$ cat config.mk
export PLATFORM = ihp-sg13g2
export DESIGN_NAME = ttl_reg_pipe_flat
export DESIGN_NICKNAME = d
export VERILOG_FILES = /design/src/rtl/ttl_reg_pipe_if.sv /design/src/rtl/ttl_reg_pipe.sv /design/src/flat_wrapper.sv
export SDC_FILE = /design/constraint.sdc
export NUM_CORES = 1
export LEC_CHECK = 0
export CAP_MARGIN = 10
export CORE_AREA = 25 25 88 91
export CTS_CLUSTER_DIAMETER = 50
export DETAILED_ROUTE_END_ITERATION = 16
export DIE_AREA = 0 0 113 116
export DONT_BUFFER_PORTS = 1
export SLEW_MARGIN = 40
export SYNTH_ARGS = -nofsm -noshare
export SYNTH_HDL_FRONTEND = slang
export SYNTH_SLANG_ARGS = --single-unit
$ cat constraint.sdc
create_clock -name CLK -period 0.95 [get_ports CLK]
set_clock_uncertainty 0.05 [all_clocks]
set_input_delay 0.1425 -clock CLK [delete_from_list [all_inputs] [get_ports CLK]]
set_output_delay 0.1425 -clock CLK [all_outputs]
set_load 0.1 [all_outputs]
$ cat src/rtl/ttl_reg_pipe_if.sv
// ttl_reg_pipe_if: handshake bundle for ttl_reg_pipe.
// The upstream valid/ready/data, the downstream valid/ready/data and the
// occupancy count are grouped here. The pipeline itself uses the slave view.
// The producer/consumer side uses the master view.
interface ttl_reg_pipe_if #(
    parameter int WIDTH = 8,
    parameter int DEPTH = 2
);
    localparam int OCC_W = $clog2(DEPTH + 1);

    logic             IN_VALID;
    logic             IN_READY;
    logic [WIDTH-1:0] D;
    logic             OUT_VALID;
    logic             OUT_READY;
    logic [WIDTH-1:0] Q;
    logic [OCC_W-1:0] OCCUPANCY;

    modport master (
        output IN_VALID, D, OUT_READY,
        input  IN_READY, OUT_VALID, Q, OCCUPANCY
    );

    modport slave (
        input  IN_VALID, D, OUT_READY,
        output IN_READY, OUT_VALID, Q, OCCUPANCY
    );
endinterface

$ cat src/rtl/ttl_reg_pipe.sv
// ttl_reg_pipe: WIDTH-bit, DEPTH-stage register pipeline with per-stage
// valid bits, a valid/ready handshake, bubble collapsing and a synchronous
// flush (SCLR). CLR is an asynchronous, active-high clear.
//
// Optional feature macro: TTL_REG_PIPE_HOLD_LAST_EN
//   defined     - a stage that empties keeps its data, so Q shows the last
//                 delivered word while OUT_VALID=0.
//   not defined - a stage that empties reloads RESET_VALUE, so
//                 Q=RESET_VALUE whenever OUT_VALID=0.
module ttl_reg_pipe #(
    parameter int               WIDTH       = 8,
    parameter int               DEPTH       = 2,
    parameter logic [WIDTH-1:0] RESET_VALUE = '0
) (
    input  logic             CLK,
    input  logic             CLR,
    input  logic             SCLR,
    ttl_reg_pipe_if.slave    bus
);
    localparam int OCC_W = $clog2(DEPTH + 1);

    logic [WIDTH-1:0] r_data [DEPTH];
    logic [DEPTH-1:0] r_valid;
    logic [OCC_W-1:0] r_occ;

    logic [DEPTH-1:0] w_empty;     // stage i hands its word on this cycle
    logic [DEPTH-1:0] w_can_load;  // stage i is free or freeing this cycle
    logic [DEPTH-1:0] w_load;      // stage i captures a word this cycle
    logic [WIDTH-1:0] w_src [DEPTH];
    logic             w_in_ready;
    logic [OCC_W-1:0] w_occ_next;

    // Ready chain, evaluated from the output stage back towards stage 0.
    always_comb begin
        logic w_down_takes;
        // NOTE: every combinational output gets a default first so no path
        // through the block can leave it unassigned and infer a latch.
        w_empty      = '0;
        w_can_load   = '0;
        w_down_takes = bus.OUT_READY;
        for (int i = DEPTH - 1; i >= 0; i--) begin
            w_empty[i]    = r_valid[i] & w_down_takes;
            w_can_load[i] = ~r_valid[i] | w_down_takes;
            w_down_takes  = w_can_load[i];
        end
    end

    assign w_in_ready = w_can_load[0] & ~SCLR;

    // Per-stage load strobes and data sources (stage 0 takes D).
    always_comb begin
        w_load    = '0;
        w_src[0]  = bus.D;
        w_load[0] = bus.IN_VALID & w_in_ready;
        for (int i = 1; i < DEPTH; i++) begin
            w_src[i]  = r_data[i-1];
            w_load[i] = r_valid[i-1] & w_can_load[i];
        end
    end

    // Population count of the valid bits as they will be after this edge.
    always_comb begin
        w_occ_next = '0;
        for (int i = 0; i < DEPTH; i++) begin
            w_occ_next = w_occ_next + OCC_W'(w_load[i] | (r_valid[i] & ~w_empty[i]));
        end
    end

    // Stage registers: clear, flush, then per-stage load / empty / hold.
    always_ff @(posedge CLK or posedge CLR) begin
        if (CLR) begin
            // NOTE: the stage array is a bank of pipeline registers, not a
            // RAM, so resetting every entry is intended and cheap here.
            for (int i = 0; i < DEPTH; i++) begin
                r_data[i] <= RESET_VALUE;
            end
            r_valid <= '0;
            r_occ   <= '0;
        end else if (SCLR) begin
            for (int i = 0; i < DEPTH; i++) begin
                r_data[i] <= RESET_VALUE;
            end
            r_valid <= '0;
            r_occ   <= '0;
        end else begin
            // NOTE: non-blocking assignments let every stage read the
            // pre-edge value of its upstream neighbour, which is what makes
            // the stages shift together instead of rippling in one edge.
            for (int i = 0; i < DEPTH; i++) begin
                if (w_load[i]) begin
                    r_data[i]  <= w_src[i];
                    r_valid[i] <= 1'b1;
                end else if (w_empty[i]) begin
                    r_valid[i] <= 1'b0;
`ifdef TTL_REG_PIPE_HOLD_LAST_EN
                    r_data[i]  <= r_data[i];
`else
                    r_data[i]  <= RESET_VALUE;
`endif
                end
            end
            r_occ <= w_occ_next;
        end
    end

    assign bus.IN_READY  = w_in_ready;
    assign bus.OUT_VALID = r_valid[DEPTH-1];
    assign bus.Q         = r_data[DEPTH-1];
    assign bus.OCCUPANCY = r_occ;

endmodule

$ cat src/flat_wrapper.sv
// flat-port wrapper written by rule: the top's interface ports become plain ports
module ttl_reg_pipe_flat 
#(
    parameter int               WIDTH       = 8,
    parameter int               DEPTH       = 2,
    parameter logic [WIDTH-1:0] RESET_VALUE = '0
)
  (CLK, CLR, SCLR, bus_IN_VALID, bus_D, bus_OUT_READY, bus_IN_READY, bus_OUT_VALID, bus_Q, bus_OCCUPANCY);
  ttl_reg_pipe_if #(.WIDTH(WIDTH), .DEPTH(DEPTH)) bus_i ();
  input  logic CLK;
  input  logic CLR;
  input  logic SCLR;
  input wire logic [$bits(bus_i.IN_VALID)-1:0] bus_IN_VALID;
  input wire logic [$bits(bus_i.D)-1:0] bus_D;
  input wire logic [$bits(bus_i.OUT_READY)-1:0] bus_OUT_READY;
  output wire logic [$bits(bus_i.IN_READY)-1:0] bus_IN_READY;
  output wire logic [$bits(bus_i.OUT_VALID)-1:0] bus_OUT_VALID;
  output wire logic [$bits(bus_i.Q)-1:0] bus_Q;
  output wire logic [$bits(bus_i.OCCUPANCY)-1:0] bus_OCCUPANCY;
  assign bus_i.IN_VALID = bus_IN_VALID;
  assign bus_i.D = bus_D;
  assign bus_i.OUT_READY = bus_OUT_READY;
  assign bus_IN_READY = bus_i.IN_READY;
  assign bus_OUT_VALID = bus_i.OUT_VALID;
  assign bus_Q = bus_i.Q;
  assign bus_OCCUPANCY = bus_i.OCCUPANCY;
  ttl_reg_pipe #(.WIDTH(WIDTH), .DEPTH(DEPTH), .RESET_VALUE(RESET_VALUE)) u_core (.CLK(CLK), .CLR(CLR), .SCLR(SCLR), .bus(bus_i));
endmodule
$ cat ihp-sg13g2_excerpts/config.mk
# Excerpt of ihp-sg13g2/config.mk
# The design's config.mk overrides what is set with ?=.
export DONT_USE_CELLS += \
sg13g2_lgcp_1 \
sg13g2_sighold \
sg13g2_slgcp_1 \
sg13g2_dfrbp_2
export CORE_MARGIN ?= 17.5
export PLACE_DENSITY ?= 0.65
export MIN_ROUTING_LAYER    ?= Metal2
export MAX_ROUTING_LAYER    ?= Metal5
$ cat ihp-sg13g2_excerpts/tech.lef
# Excerpt of ihp-sg13g2/lef/sg13g2_tech.lef
LAYER Metal2
  TYPE ROUTING ;
  DIRECTION VERTICAL ;
  PITCH 0.48 ;
  WIDTH 0.20 ;
END Metal2
LAYER Metal3
  TYPE ROUTING ;
  DIRECTION HORIZONTAL ;
  PITCH 0.42 ;
  WIDTH 0.20 ;
END Metal3
LAYER Metal4
  TYPE ROUTING ;
  DIRECTION VERTICAL ;
  PITCH 0.48 ;
  WIDTH 0.20 ;
END Metal4
LAYER Metal5
  TYPE ROUTING ;
  DIRECTION HORIZONTAL ;
  PITCH 0.42 ;
  WIDTH 0.20 ;
END Metal5
# Excerpt of ihp-sg13g2/lef/sg13g2_stdcell.lef
SITE CoreSite
  CLASS CORE ;
  SIZE 0.48 BY 3.78 ;
END CoreSite
$ cat ihp-sg13g2_excerpts/setRC.tcl
# Excerpt of ihp-sg13g2/setRC.tcl
# Resistance in kohm and capacitance in pF, per um of wire. Final timing uses extracted values instead.
set_layer_rc -layer Metal2 -resistance 2.53519E-03 -capacitance 1.69121E-04
set_layer_rc -layer Metal3 -resistance 1.54329E-03 -capacitance 1.82832E-04
set_layer_rc -layer Metal4 -resistance 6.31424E-04 -capacitance 1.66454E-04
set_layer_rc -layer Metal5 -resistance 6.84051E-04 -capacitance 8.57431E-05
set_wire_rc -signal -resistance 2.07259E-03 -capacitance 1.73072E-04
set_wire_rc -clock -resistance 2.48603E-03 -capacitance 1.44812E-04
$ cat ihp-sg13g2_excerpts/cells.lib
/* Parts of the Liberty data used for synthesis and timing (excerpt, values as in the source).
   Cells: for some kinds of gate, the type with the most total area after synthesis (run 1). Some
   cells of the worst setup path after synthesis (run 1) are included. Delay tables are given for
   some arcs of that path. Everything else is left out. */
/* ihp-sg13g2/lib/sg13g2_stdcell_typ_1p20V_25C.lib */
library (sg13g2_stdcell_typ_1p20V_25C) {
  delay_model : table_lookup;
  capacitive_load_unit (1,pf);
  leakage_power_unit : "1pW";
  time_unit : "1ns";
  voltage_unit : "1V";
  nom_temperature : 25;
  nom_voltage : 1.2;
  operating_conditions (sg13g2_stdcell_typ_1p20V_25C) {
    process : 1;
    temperature : 25;
    voltage : 1.2;
  }
  lu_table_template (TIMING_DELAY_7x7ds1) {
    variable_1 : input_net_transition;
    variable_2 : total_output_net_capacitance;
  }
  cell (sg13g2_a21oi_1) {
    area : 9.072;
    cell_leakage_power : 114.477;
    pin (Y) {
      direction : "output";
      function : "!((A1*A2)+B1)";
    }
    pin (A1) {
      direction : "input";
      capacitance : 0.00301392;
    }
    pin (A2) {
      direction : "input";
      capacitance : 0.00304949;
    }
    pin (B1) {
      direction : "input";
      capacitance : 0.00287829;
    }
  }
  cell (sg13g2_buf_1) {
    area : 7.2576;
    cell_leakage_power : 110.317;
    pin (X) {
      direction : "output";
      function : "A";
      timing () {
        related_pin : "A";
        timing_sense : positive_unate;
        timing_type : combinational;
        cell_rise (TIMING_DELAY_7x7ds1) {
          index_1 ("0.0186, 0.0966, 0.174, 0.3294, 0.6408, 1.263, 2.5074");
          index_2 ("0.001, 0.0234, 0.039, 0.0648, 0.108, 0.18, 0.3");
          values ( \
            "0.0497009, 0.115315, 0.158891, 0.230819, 0.350969, 0.551218, 0.884669", \
            "0.0829743, 0.149228, 0.192875, 0.26469, 0.385024, 0.585176, 0.91895", \
            "0.103788, 0.170779, 0.214343, 0.286279, 0.406452, 0.606907, 0.940268", \
            "0.132908, 0.202704, 0.246186, 0.317797, 0.437829, 0.63809, 0.971759", \
            "0.172056, 0.249008, 0.292117, 0.363637, 0.483223, 0.683356, 1.01661", \
            "0.224761, 0.315172, 0.358203, 0.429152, 0.5489, 0.747993, 1.08054", \
            "0.295565, 0.406667, 0.45348, 0.525325, 0.64542, 0.845755, 1.1786" \
          );
        }
      }
    }
    pin (A) {
      direction : "input";
      capacitance : 0.00226339;
    }
  }
  cell (sg13g2_dfrbpq_1) {
    area : 48.9888;
    cell_leakage_power : 510.516;
    pin (Q) {
      direction : "output";
      function : "IQ";
      timing () {
        related_pin : "CLK";
        timing_sense : non_unate;
        timing_type : rising_edge;
        cell_fall (TIMING_DELAY_7x7ds1) {
          index_1 ("0.0186, 0.0966, 0.174, 0.3294, 0.6408, 1.263, 2.5074");
          index_2 ("0.001, 0.0234, 0.039, 0.0648, 0.108, 0.18, 0.3");
          values ( \
            "0.154285, 0.209118, 0.243731, 0.300859, 0.396453, 0.555453, 0.820278", \
            "0.191894, 0.246853, 0.281603, 0.338701, 0.434144, 0.593605, 0.857955", \
            "0.217177, 0.272107, 0.306819, 0.363899, 0.459339, 0.618299, 0.883161", \
            "0.253708, 0.308658, 0.343414, 0.400468, 0.495945, 0.654813, 0.919667", \
            "0.304544, 0.359502, 0.394272, 0.451322, 0.546755, 0.705678, 0.97054", \
            "0.373717, 0.428682, 0.463415, 0.520528, 0.615938, 0.774976, 1.03977", \
            "0.460282, 0.51517, 0.549932, 0.607023, 0.702482, 0.861511, 1.12629" \
          );
        }
      }
    }
    pin (CLK) {
      direction : "input";
      capacitance : 0.00276968;
    }
    pin (D) {
      direction : "input";
      capacitance : 0.00141962;
    }
    pin (RESET_B) {
      direction : "input";
      capacitance : 0.00508666;
    }
    ff (IQ,IQN) {
      clear : "RESET_B'";
      clocked_on : "CLK";
      next_state : "D";
    }
  }
  cell (sg13g2_nand3_1) {
    area : 9.072;
    cell_leakage_power : 87.1848;
    pin (Y) {
      direction : "output";
      function : "!(A*B*C)";
    }
    pin (A) {
      direction : "input";
      capacitance : 0.00287977;
    }
    pin (B) {
      direction : "input";
      capacitance : 0.00300949;
    }
    pin (C) {
      direction : "input";
      capacitance : 0.00297917;
    }
  }
  cell (sg13g2_nand3b_1) {
    area : 12.7008;
    pin (Y) {
      direction : "output";
      function : "!(!A_N*B*C)";
      timing () {
        related_pin : "C";
        timing_sense : negative_unate;
        timing_type : combinational;
        cell_rise (TIMING_DELAY_7x7ds1) {
          index_1 ("0.0186, 0.0966, 0.174, 0.3294, 0.6408, 1.263, 2.5074");
          index_2 ("0.001, 0.0234, 0.039, 0.0648, 0.108, 0.18, 0.3");
          values ( \
            "0.0315096, 0.0961214, 0.139659, 0.211355, 0.330994, 0.530291, 0.861954", \
            "0.0621269, 0.139847, 0.18431, 0.256023, 0.375759, 0.575435, 0.906548", \
            "0.0798479, 0.175476, 0.224255, 0.298282, 0.418232, 0.617284, 0.949049", \
            "0.103538, 0.231987, 0.292106, 0.377111, 0.504108, 0.705561, 1.03732", \
            "0.134111, 0.314845, 0.395351, 0.505231, 0.657139, 0.876721, 1.21638", \
            "0.169325, 0.422866, 0.53763, 0.686415, 0.888048, 1.15876, 1.54254", \
            "0.205154, 0.556267, 0.720519, 0.935841, 1.21424, 1.58237, 2.07152" \
          );
        }
      }
    }
    pin (A_N) {
      direction : "input";
      capacitance : 0.00222256;
    }
    pin (B) {
      direction : "input";
      capacitance : 0.00297309;
    }
    pin (C) {
      direction : "input";
      capacitance : 0.00298984;
    }
  }
  cell (sg13g2_o21ai_1) {
    area : 9.072;
    cell_leakage_power : 126.64;
    pin (Y) {
      direction : "output";
      function : "!((A1+A2)*B1)";
    }
    pin (A1) {
      direction : "input";
      capacitance : 0.00337155;
    }
    pin (A2) {
      direction : "input";
      capacitance : 0.0033406;
    }
    pin (B1) {
      direction : "input";
      capacitance : 0.00320963;
    }
  }
}
---- The excerpt's cells in the synthesized netlist (run 1) ----
instances and area
  library cell      number  area (µm²)
  dfrbpq_1          20      979.8
  nand3_1           15      136.1
  a21oi_1           12      108.9
  o21ai_1           9       81.6
  buf_1             10      72.6
  nand3b_1          1       12.7
  other types (12)  35      290.3
  all cells         102     1681.9

---- Cell delays on the worst setup path before layout (run 1) ----
OpenSTA, ideal clock, no wires.
start of the path
  kind .................................... reg-to-output
  clock arrival at the launching flip-flop .. 0.0000 ns
arcs
  library cell  pins    edges       slew at the input (ns)  load (pF)  cell delay (ns)
  dfrbpq_1      CLK->Q  rise->fall  0.0000                  0.1158     0.4048
  nand3b_1      C->Y    fall->rise  0.3547                  0.0050     0.1297
  buf_1         A->X    rise->rise  0.1007                  0.0303     0.1697
  nor2b_1       B_N->Y  rise->rise  0.1319                  0.1000     0.6881
at the end point
  arrival time ............................ 1.3923 ns
  required time ........................... 0.7575 ns
  path slack .............................. -0.6348 ns

==> results.yml, run 1 <==
power:
  intPower_mw: 1.39
  p_sw_share_pct: 18.0
  p_switching_mw: 0.305
  p_per_area_nw_per_um2: 827
  p_clk_share_pct: 18.5
  leakagePower_nw: 131
  seq_power_share_pct: 70.1
  power_frac_comb_pct: 11.4
  ir_worst_vdd_mv: 3.86
finish:
  drive_gt1_share_pct: 20.8
  antennaDiodeCount: 0
  nets: 142
  syn_to_final_growth_pct: 21.6
  nFillCells: 241
  post-route-cell-area_um2: 2040
synthesis:
  yosys.area.top_type_share_pct: 58.3
  ys_top_cells_by_count: "20 x dfrbpq_1, 15 x nand3_1, 12 x a21oi_1, 12 x inv_1, 10 x buf_1"
  synthCells: 102
  synth_compound_area_share_pct: 12.7
  synth.distinct_cells: 18
  syn_nets: 115
  synth_area_leader_cell: "dfrbpq_1"
  synth_most_common_cell: "dfrbpq_1"
  netlist_area_um2: 1680
  yosysSeqAreaShare_pct: 58.3
  synth_comb_area_leader: "simple AND/OR/NAND/NOR gates"
  muxShareOfSynthArea_pct: 1.08
  yosysWarnings: 1
  ys_ff_latch: 20
  synthTopCellsByArea: "dfrbpq_1 58%, nand3_1 8.1%, a21oi_1 6.5%, o21ai_1 4.9%, buf_1 4.3%"
  avgSynthCellArea_um2: 16.5
  synth_xor_area_share_pct: 0
  synth_top_flop_cell: "dfrbpq_1"
  synth-simple-area-share_pct: 18.3
drt:
  first_pass_iters: 4
  drtIter0Drc: 53
  via_per_inst: 5.75
  ant_nets: 0
  wire_per_inst_um: 24.7
  vias: 747
  drc: 0
  drt-total-wl_um: 3210
global_routing:
  grt_max_degree: 13
  grt_pass1_wl_um: 4860
  gr-total-overflow: 0
  grt_usage_pct: 3.40
  antenna_found_initial: 0
  grt_pass1_vias: 760
floorplanning:
  fp-row-count: 17
  core_um2: 4010
  io_pins: 25
  die-area_um2: 13100
  initial_core_util_pct: 41.9
  die_h_um: 116
  n_tap_cell: 0
  dieWidth_um: 113
timing:
  finalHoldViolCount: 0
  hold_slack_ns: 0.0212
  setup_viol: 1
  rsz0062_at_grt: "yes"
  slew-limit-headroom_pct: 88.7
  max_freq_mhz: 1010
  fanout_violations: 0
  fin_crit_sh_pct: 105
  tightestPinTransition_ns: 0.283
  period_needed_ns: 0.994
  fin_ws_ns: -0.0436
  finalMaxSlewViolations: 0
setup_path:
  setup.worst_path.start_class: "flip-flop"
  worstPathArrival_ns: 0.80
  crit_chain: "nand3b_1, buf_2, nor2b_2, buf_8"
  path_buf_inv: 2
  crit_required_ns: 0.76
  critPathKind: "flip-flop to primary output"
  cp_max_fo: 2
  slowest_delay_ns: 0.20
  cp_top_family: "buffers and inverters"
  cp-end-kind: "primary output"
  worst_path_max_delay_cell: "dfrbpq_2"
run_status:
  failed_checks: "negative setup slack"
  status: "finished with violations"
place:
  io_buffers: 0
  place_congestion: 0.499
  hpwl_um: 2360
  dpl_cell_area_um2: 1760
cts:
  cts_buffer_depth: 2
  cts_inserted_buffers: 5
  ctsHtreeMaxLevel: 2
  clkSinkCount: 20
  cts_tree: "done"
  cts_root_buffer: "buf_2"
  clock_latency_ns: 0.18
  clk_pin_slew_worst_paths_ns: 0.06
worst_hold_path:
  hp-class: "input port to flip-flop"
flow_run:
  drv_cap: 0
metal layers:
metal / wire length, um / track usage, % / share of wire (%) / up-vias
Metal1: - / - / - / 398
Metal2: 1790 / 8.54 / 56 / 339
Metal3: 1380 / 5.35 / 43 / 10
Metal4: 44 / 0 / 1.4 / 0
Metal5: 0 / 0 / 0 / -
cell type report:
class	instances	area, um2	area share, %
clock buffer	8	67.1	3.28
inverter	12	65.3	3.19
multi-input combinational	58	552	27.0
sequential	20	983	48.1
timing repair buffer	32	377	18.5
cells in the final DEF (no fill, tap or decap):
master	netlist	final
dfrbpq_2	0	2
a21oi_1	12	12
buf_8	0	3
nand2_1	2	2
and2_1	2	2
buf_1	10	11
a22oi_1	1	1
mux2_2	0	1
inv_1	12	12
dfrbpq_1	20	18
buf_2	1	18
nand2b_1	8	8
nand3_1	15	15
or2_1	1	1
dlygate4sd3_1	0	8
nor2b_2	0	2
nand3b_1	1	1
o21ai_1	9	9
nor2b_1	4	2
a21o_2	0	1
nor3_1	1	1
power groups by stage:
stage	Sequential [mW]	Combinational, mW	Clock (mW)
3_5_place_dp	1.21	0.153	0
2_1_floorplan	1.23	0.103	0
6_report	1.18	0.192	0.313
4_1_cts	1.18	0.172	0.322
3_3_place_gp	1.21	0.152	0
5_1_grt	1.18	0.206	0.358
cell families (layout without fill, tap and decap cells):
kind of cell,count (synthesis),after routing
and+or+nand+nor,34,34
buffers and inverters,24,52
DFF,20,20
AOI/OAI and AO/OA,23,23
muxes,1,1
worst paths after layout:
path,startpoint,end,slack (ns),depth (start not counted)
worst max-delay path,u_core.r_valid[1],bus_IN_READY,-0.04,4
worst min-delay path,bus_IN_VALID,u_core.r_valid[0],0.02,2
worst max register to register,u_core.r_valid[1],u_core.bus.Q[4],0.03,4
worst min register to register,u_core.bus.Q[6],u_core.bus.Q[6],0.25,2
max in group asynchronous,CLR,u_core.r_data[8],0.50,2
min in group asynchronous,CLR,u_core.bus.Q[1],0.14,1
metrics by stage:
step           cells  total power [mW]  setup TNS (ns)  utilization (%)  setup slack (ns)
6_report         130              1.69         -0.0436             51.0           -0.0436
3_5_place_dp     107              1.36               0             43.9            0.0857
3_3_place_gp     107              1.36               0             43.9             0.109
2_1_floorplan    102              1.33          -0.155                -            -0.155
4_1_cts          123              1.68         -0.0193             47.9           -0.0193
5_1_grt          130              1.75          -0.332             51.0            -0.114
flip-flops by register name, summed over array words and instances, names as in the netlist:
register / flops
u_core.bus.Q: 8
u_core.r_data: 8
u_core.bus.OCCUPANCY: 2
u_core.r_valid: 2
timing repair:
item	4_1_cts	5_1_grt
hold endpoints to repair	14	5
resized for setup	3	5
endpoints found under the setup margin	1	21
hold buffers	3	5
setup buffers	5	1
pin swaps	0	3
Note: power is estimated with default switching activity, not from simulation.
==> run 2, diff against run 1 <==
Settings changed: ABC_AREA set to 1, CTS_BUF_LIST set to sg13g2_buf_4 sg13g2_buf_8 sg13g2_buf_16, SETUP_SLACK_MARGIN set to 0.05.
==> results.yml, run 2 <==
run_status:
  status: "completed"
synthesis:
  synth.distinct_cells: 15
  synthCells: 99
  synth_top_flop_cell: "dfrbpq_1"
  synth_most_common_cell: "nand2_1"
  synth_area_leader_cell: "dfrbpq_1"
  ys_ff_latch: 20
  yosys.area.top_type_share_pct: 59.8
  yosysSeqAreaShare_pct: 59.8
  ys_top_cells_by_count: "34 x nand2_1, 20 x dfrbpq_1, 18 x nand3_1, 9 x buf_1, 5 x inv_1"
  netlist_area_um2: 1640
  syn_nets: 112
  synthTopCellsByArea: "dfrbpq_1 60%, nand2_1 15%, nand3_1 10%, buf_1 4.0%, inv_1 1.7%"
  yosysWarnings: 1
  avgSynthCellArea_um2: 16.5
setup_path:
  cp_top_family: "simple AND/OR/NAND/NOR gates"
  crit_required_ns: 0.76
  worstPathArrival_ns: 0.73
  cp_max_fo: 3
  path_buf_inv: 2
  setup.worst_path.start_class: "flip-flop"
  cp-end-kind: "primary output"
  worst_path_max_delay_cell: "dfrbpq_2"
  slowest_delay_ns: 0.20
  crit_chain: "nand3_1, nand2_2, inv_4, buf_16"
  critPathKind: "flip-flop to primary output"
timing:
  slew-limit-headroom_pct: 91.4
  finalMaxSlewViolations: 0
  fanout_violations: 0
  finalHoldViolCount: 0
  rsz0062_at_grt: "yes"
  max_freq_mhz: 1090
  tightestPinTransition_ns: 0.216
  fin_crit_sh_pct: 96.7
  period_needed_ns: 0.918
  hold_slack_ns: 0.0339
  setup_viol: 0
power:
  p_switching_mw: 0.320
  power_frac_comb_pct: 10.8
  p_clk_share_pct: 21.8
  p_per_area_nw_per_um2: 860
  seq_power_share_pct: 67.5
  leakagePower_nw: 133
  intPower_mw: 1.46
  ir_worst_vdd_mv: 5.03
  power_mw: 1.78
  p_sw_share_pct: 18.0
global_routing:
  antenna_found_initial: 0
  grt_usage_pct: 3.33
  grt_pass1_vias: 688
  grt_pass1_wl_um: 4540
  grt_max_degree: 9
  gr-total-overflow: 0
finish:
  nFillCells: 237
  post-route-cell-area_um2: 2060
  nets: 138
  final_cell_mix: "25 x nand2_1, 18 x nand3_1, 18 x dfrbpq_1"
  antennaDiodeCount: 0
  seq_area_um2: 983
  drive_gt1_share_pct: 29.4
  syn_to_final_growth_pct: 25.9
  mostFrequentLayoutCell: "nand2_1"
  multi_input_area_um2: 539
drt:
  drt-total-wl_um: 2990
  metal3_length_um: 1170
  wl_metal2_um: 1780
  vias: 691
  metal4_length_um: 36
  ant_nets: 0
  wire_per_inst_um: 23.7
  first_pass_iters: 4
  via_per_inst: 5.48
  drc: 0
  drtIter0Drc: 45
floorplanning:
  dieWidth_um: 113
  io_pins: 25
  core_um2: 4010
  n_tap_cell: 0
  die_h_um: 116
  initial_core_util_pct: 40.9
  fp-row-count: 17
  die-area_um2: 13100
cts:
  clk_pin_slew_worst_paths_ns: 0.04
  cts_buffer_depth: 2
  cts_root_buffer: "buf_4"
  cts_inserted_buffers: 5
  cts_tree: "done"
  clock_latency_ns: 0.19
  clkSinkCount: 20
  ctsHtreeMaxLevel: 2
place:
  hpwl_um: 2210
  io_buffers: 0
  dpl_cell_area_um2: 1740
  place_congestion: 0.483
worst_hold_path:
  hp-class: "input port to flip-flop"
flow_run:
  drv_cap: 0
-- run 2: cell types whose count changed in the layout (fill, tap and decap cells not counted), moves of 3 or more --
cell      delta
buf_1        -6
buf_2        -6
nand2_1     +23
inv_1        -5
nand2_2     +10
buf_4        +7
nand3_1      +3
o21ai_1      -9
a21oi_1     -11
nor2_1       +3
nand2b_1     -8
-- run 2: cell families after synthesis --
kind of cell / after synthesis / synth area share [%]
xor+xnor: 1 / 0.886
simple gates: 57 / 27.8
buf+inv: 18 / 9.30
compound gates: 3 / 2.21
flops: 20 / 59.8
-- run 2: final cells by class --
class | count | area share, %
sequential | 20 | 47.7
multi-input combinational | 61 | 26.1
timing repair buffer | 30 | 18.9
clock buffer | 5 | 3.52
inverter | 7 | 2.99
clock inverter | 3 | 0.792
-- run 2: metrics by stage --
step / worst slack, ns / utilization [%] / cells / setup TNS, ns
finish: 0.0318 / 51.4 / 126 / 0
global route: -0.00454 / 51.4 / 126 / -0.0111
CTS: 0.0577 / 48.1 / 120 / 0
detailed placement: 0.0556 / 43.5 / 105 / 0
global placement: 0.123 / 43.5 / 105 / 0
floorplan: 0.00134 / - / 99 / 0
-- run 2: power by group through the flow --
stage | clock network, mW | logic [mW] | registers [mW]
after CTS | 0.398 | 0.170 | 1.20
after floorplan | 0 | 0.0975 | 1.23
final | 0.386 | 0.191 | 1.20
after detailed placement | 0 | 0.154 | 1.21
after global routing | 0.433 | 0.206 | 1.20
after global placement | 0 | 0.152 | 1.21
-- run 2: worst paths after layout --
check                      slack, ns              start  depth (start not counted)                 endpoint
min in group asynchronous       0.15                CLR                          1  u_core.bus.OCCUPANCY[0]
hold / removal                  0.03               SCLR                          2        u_core.r_valid[0]
max in group asynchronous       0.50                CLR                          2          u_core.bus.Q[1]
setup reg to reg                0.05  u_core.r_valid[1]                          6        u_core.r_data[11]
setup / recovery                0.03  u_core.r_valid[1]                          4             bus_IN_READY
hold reg to reg                 0.24    u_core.bus.Q[0]                          2          u_core.bus.Q[0]
-- run 2: repair_timing --
action	4_1_cts	5_1_grt
pin swaps	1	1
endpoints found under the setup margin	1	9
setup buffers	3	1
hold buffers	4	5
gates resized for setup	3	10
hold endpoints to repair	4	5
-- run 2: layer usage --
metal | part of all wire [%] | GRT usage (%)
Metal4 | 1.2 | 0
Metal2 | 60 | 9.56
Metal3 | 39 | 4.28
Metal5 | 0 | 0
==> run 3, diff against run 2 <==
Clock period 0.95 ns to 0.8 ns, I/O delays scaled along.
==> results.yml, run 3 (synthesis gave the netlist of run 2 again) <==
floorplanning:
  fp-row-count: 17
  n_tap_cell: 0
  die_h_um: 116
  die-area_um2: 13100
  dieWidth_um: 113
  initial_core_util_pct: 40.9
  core_um2: 4010
  io_pins: 25
timing:
  finalHoldViolCount: 0
  fanout_violations: 0
  slew-limit-headroom_pct: 93.5
  max_freq_mhz: 1070
  finalMaxSlewViolations: 0
  rsz0062_at_grt: "yes"
  fin_ws_ns: -0.132
  tightestPinTransition_ns: 0.162
  fin_crit_sh_pct: 117
  setup_viol: 19
  period_needed_ns: 0.932
  finalSetupTns_ns: -0.964
finish:
  seq_area_um2: 982
  antennaDiodeCount: 0
  nFillCells: 207
  final_cell_mix: "21 x nand2_1, 19 x dfrbpq_1, 18 x nand3_1"
  syn_to_final_growth_pct: 41.7
  mostFrequentLayoutCell: "nand2_1"
  utilization_pct: 57.9
  drive_gt1_share_pct: 34.1
  multi_input_area_um2: 559
  nets: 144
  post-route-cell-area_um2: 2320
setup_path:
  ff2ff_path_depth: 7
  crit_chain: "nand3_1, buf_1, buf_1, buf_1, buf_1, a21o_1, nor2_1"
  crit_path_frequent_cell: "buf_1"
  cp_top_family: "buffers and inverters"
  path_buf_inv: 4
  critPathKind: "flip-flop to flip-flop"
  worstPathArrival_ns: 0.95
  worst_path_max_delay_cell: "dfrbpq_1"
  worstReg2RegStart: "u_core.r_valid[0]"
  cp-end-kind: "flip-flop"
  r2r_end: "u_core.bus.OCCUPANCY[1]"
  reg2reg_slack_ns: -0.13
  cp_max_fo: 2
  slowest_delay_ns: 0.19
  setup.worst_path.start_class: "flip-flop"
  crit_required_ns: 0.82
cts:
  cts_buffer_depth: 2
  clock_latency_ns: 0.19
  clkSinkCount: 20
  cts_root_buffer: "buf_4"
  cts_tree: "done"
  clk_pin_slew_worst_paths_ns: 0.04
  cts_inserted_buffers: 5
  ctsHtreeMaxLevel: 2
drt:
  drt-total-wl_um: 3030
  via_per_inst: 5.38
  vias: 710
  drc: 0
  drtIter0Drc: 32
  ant_nets: 0
  wire_per_inst_um: 22.9
  first_pass_iters: 4
power:
  power_mw: 2.16
  ir_worst_vdd_mv: 14.1
  leakagePower_nw: 129
  p_per_area_nw_per_um2: 931
worst_hold_path:
  hold-path-endpoint: "u_core.bus.OCCUPANCY[0]"
  hold-path-cell-count: 3
  min_from: "SCLR"
  hp-class: "input port to flip-flop"
global_routing:
  antenna_found_initial: 0
  grt_max_degree: 9
  grt_pass1_wl_um: 5000
  gr-total-overflow: 0
  grt_usage_pct: 3.55
  grt_pass1_vias: 765
run_status:
  status: "finished with violations"
  failed_checks: "negative setup slack"
place:
  place_congestion: 0.487
  dpl_cell_area_um2: 1810
  io_buffers: 0
  hpwl_um: 2300
flow_run:
  drv_cap: 0
[run 3: cell count changes in the layout (fill, tap and decap cells not counted), sizes merged]
cell	previous run	this run
buf	26	32
[run 3: where the power goes]
part	switching, mW	internal [mW]
clock	0.223	0.241
sequential	0.0172	1.41
combinational	0.154	0.121
total	0.394	1.77
[run 3: tightest hold or removal path, cell delays in order]
cell     delay, ns
inv_1         0.04
nand2_2       0.05
nor2_1        0.04
[run 3: stage by stage]
stage	hold slack, ns	worst slack (ns)	instances
detailed placement	0.141	-0.00287	108
global route	0.0410	-0.180	132
CTS	0.0312	-0.116	130
global placement	0.133	0.0103	108
finish	0.0424	-0.132	132
floorplan	0.126	-0.149	99
[run 3: layout make-up]
| type | count | area share [%] |
|---|---|---|
| clock inverter | 3 | 0.703 |
| multi-input combinational | 61 | 24.1 |
| timing repair buffer | 36 | 27.3 |
| sequential | 20 | 42.3 |
| inverter | 7 | 2.50 |
| clock buffer | 5 | 3.13 |
[run 3: how the worst max path moves through the flow]
stage / endpoint / depth (start not counted) / slack [ns] / from
3_5_place_dp: u_core.r_data[14] / 6 / -0.003 / u_core.r_valid[1]
3_3_place_gp: u_core.r_data[10] / 6 / 0.01 / u_core.r_valid[1]
2_1_floorplan: u_core.bus.Q[0] / 5 / -0.15 / u_core.r_valid[1]
4_1_cts: bus_IN_READY / 5 / -0.12 / u_core.r_valid[1]
5_1_grt: u_core.bus.OCCUPANCY[1] / 7 / -0.18 / u_core.r_valid[0]
6_report: u_core.bus.OCCUPANCY[1] / 7 / -0.13 / u_core.r_valid[0]
[run 3: metal layers]
metal	part of all wire [%]	global-route usage, %	wire length (um)	vias up
Metal5	0	0	0	-
Metal4	1.5	0	45	0
Metal2	60	9.53	1820	305
Metal1	-	-	-	392
Metal3	38	5.12	1160	13
[run 3: repair_timing]
action / in CTS / in global routing
gates resized for setup: 22 / 13
hold endpoints to repair: 10 / 0
hold buffers: 9 / 0
pin swaps: 4 / 7
setup buffers: 5 / 2
setup endpoints to repair: 27 / 29
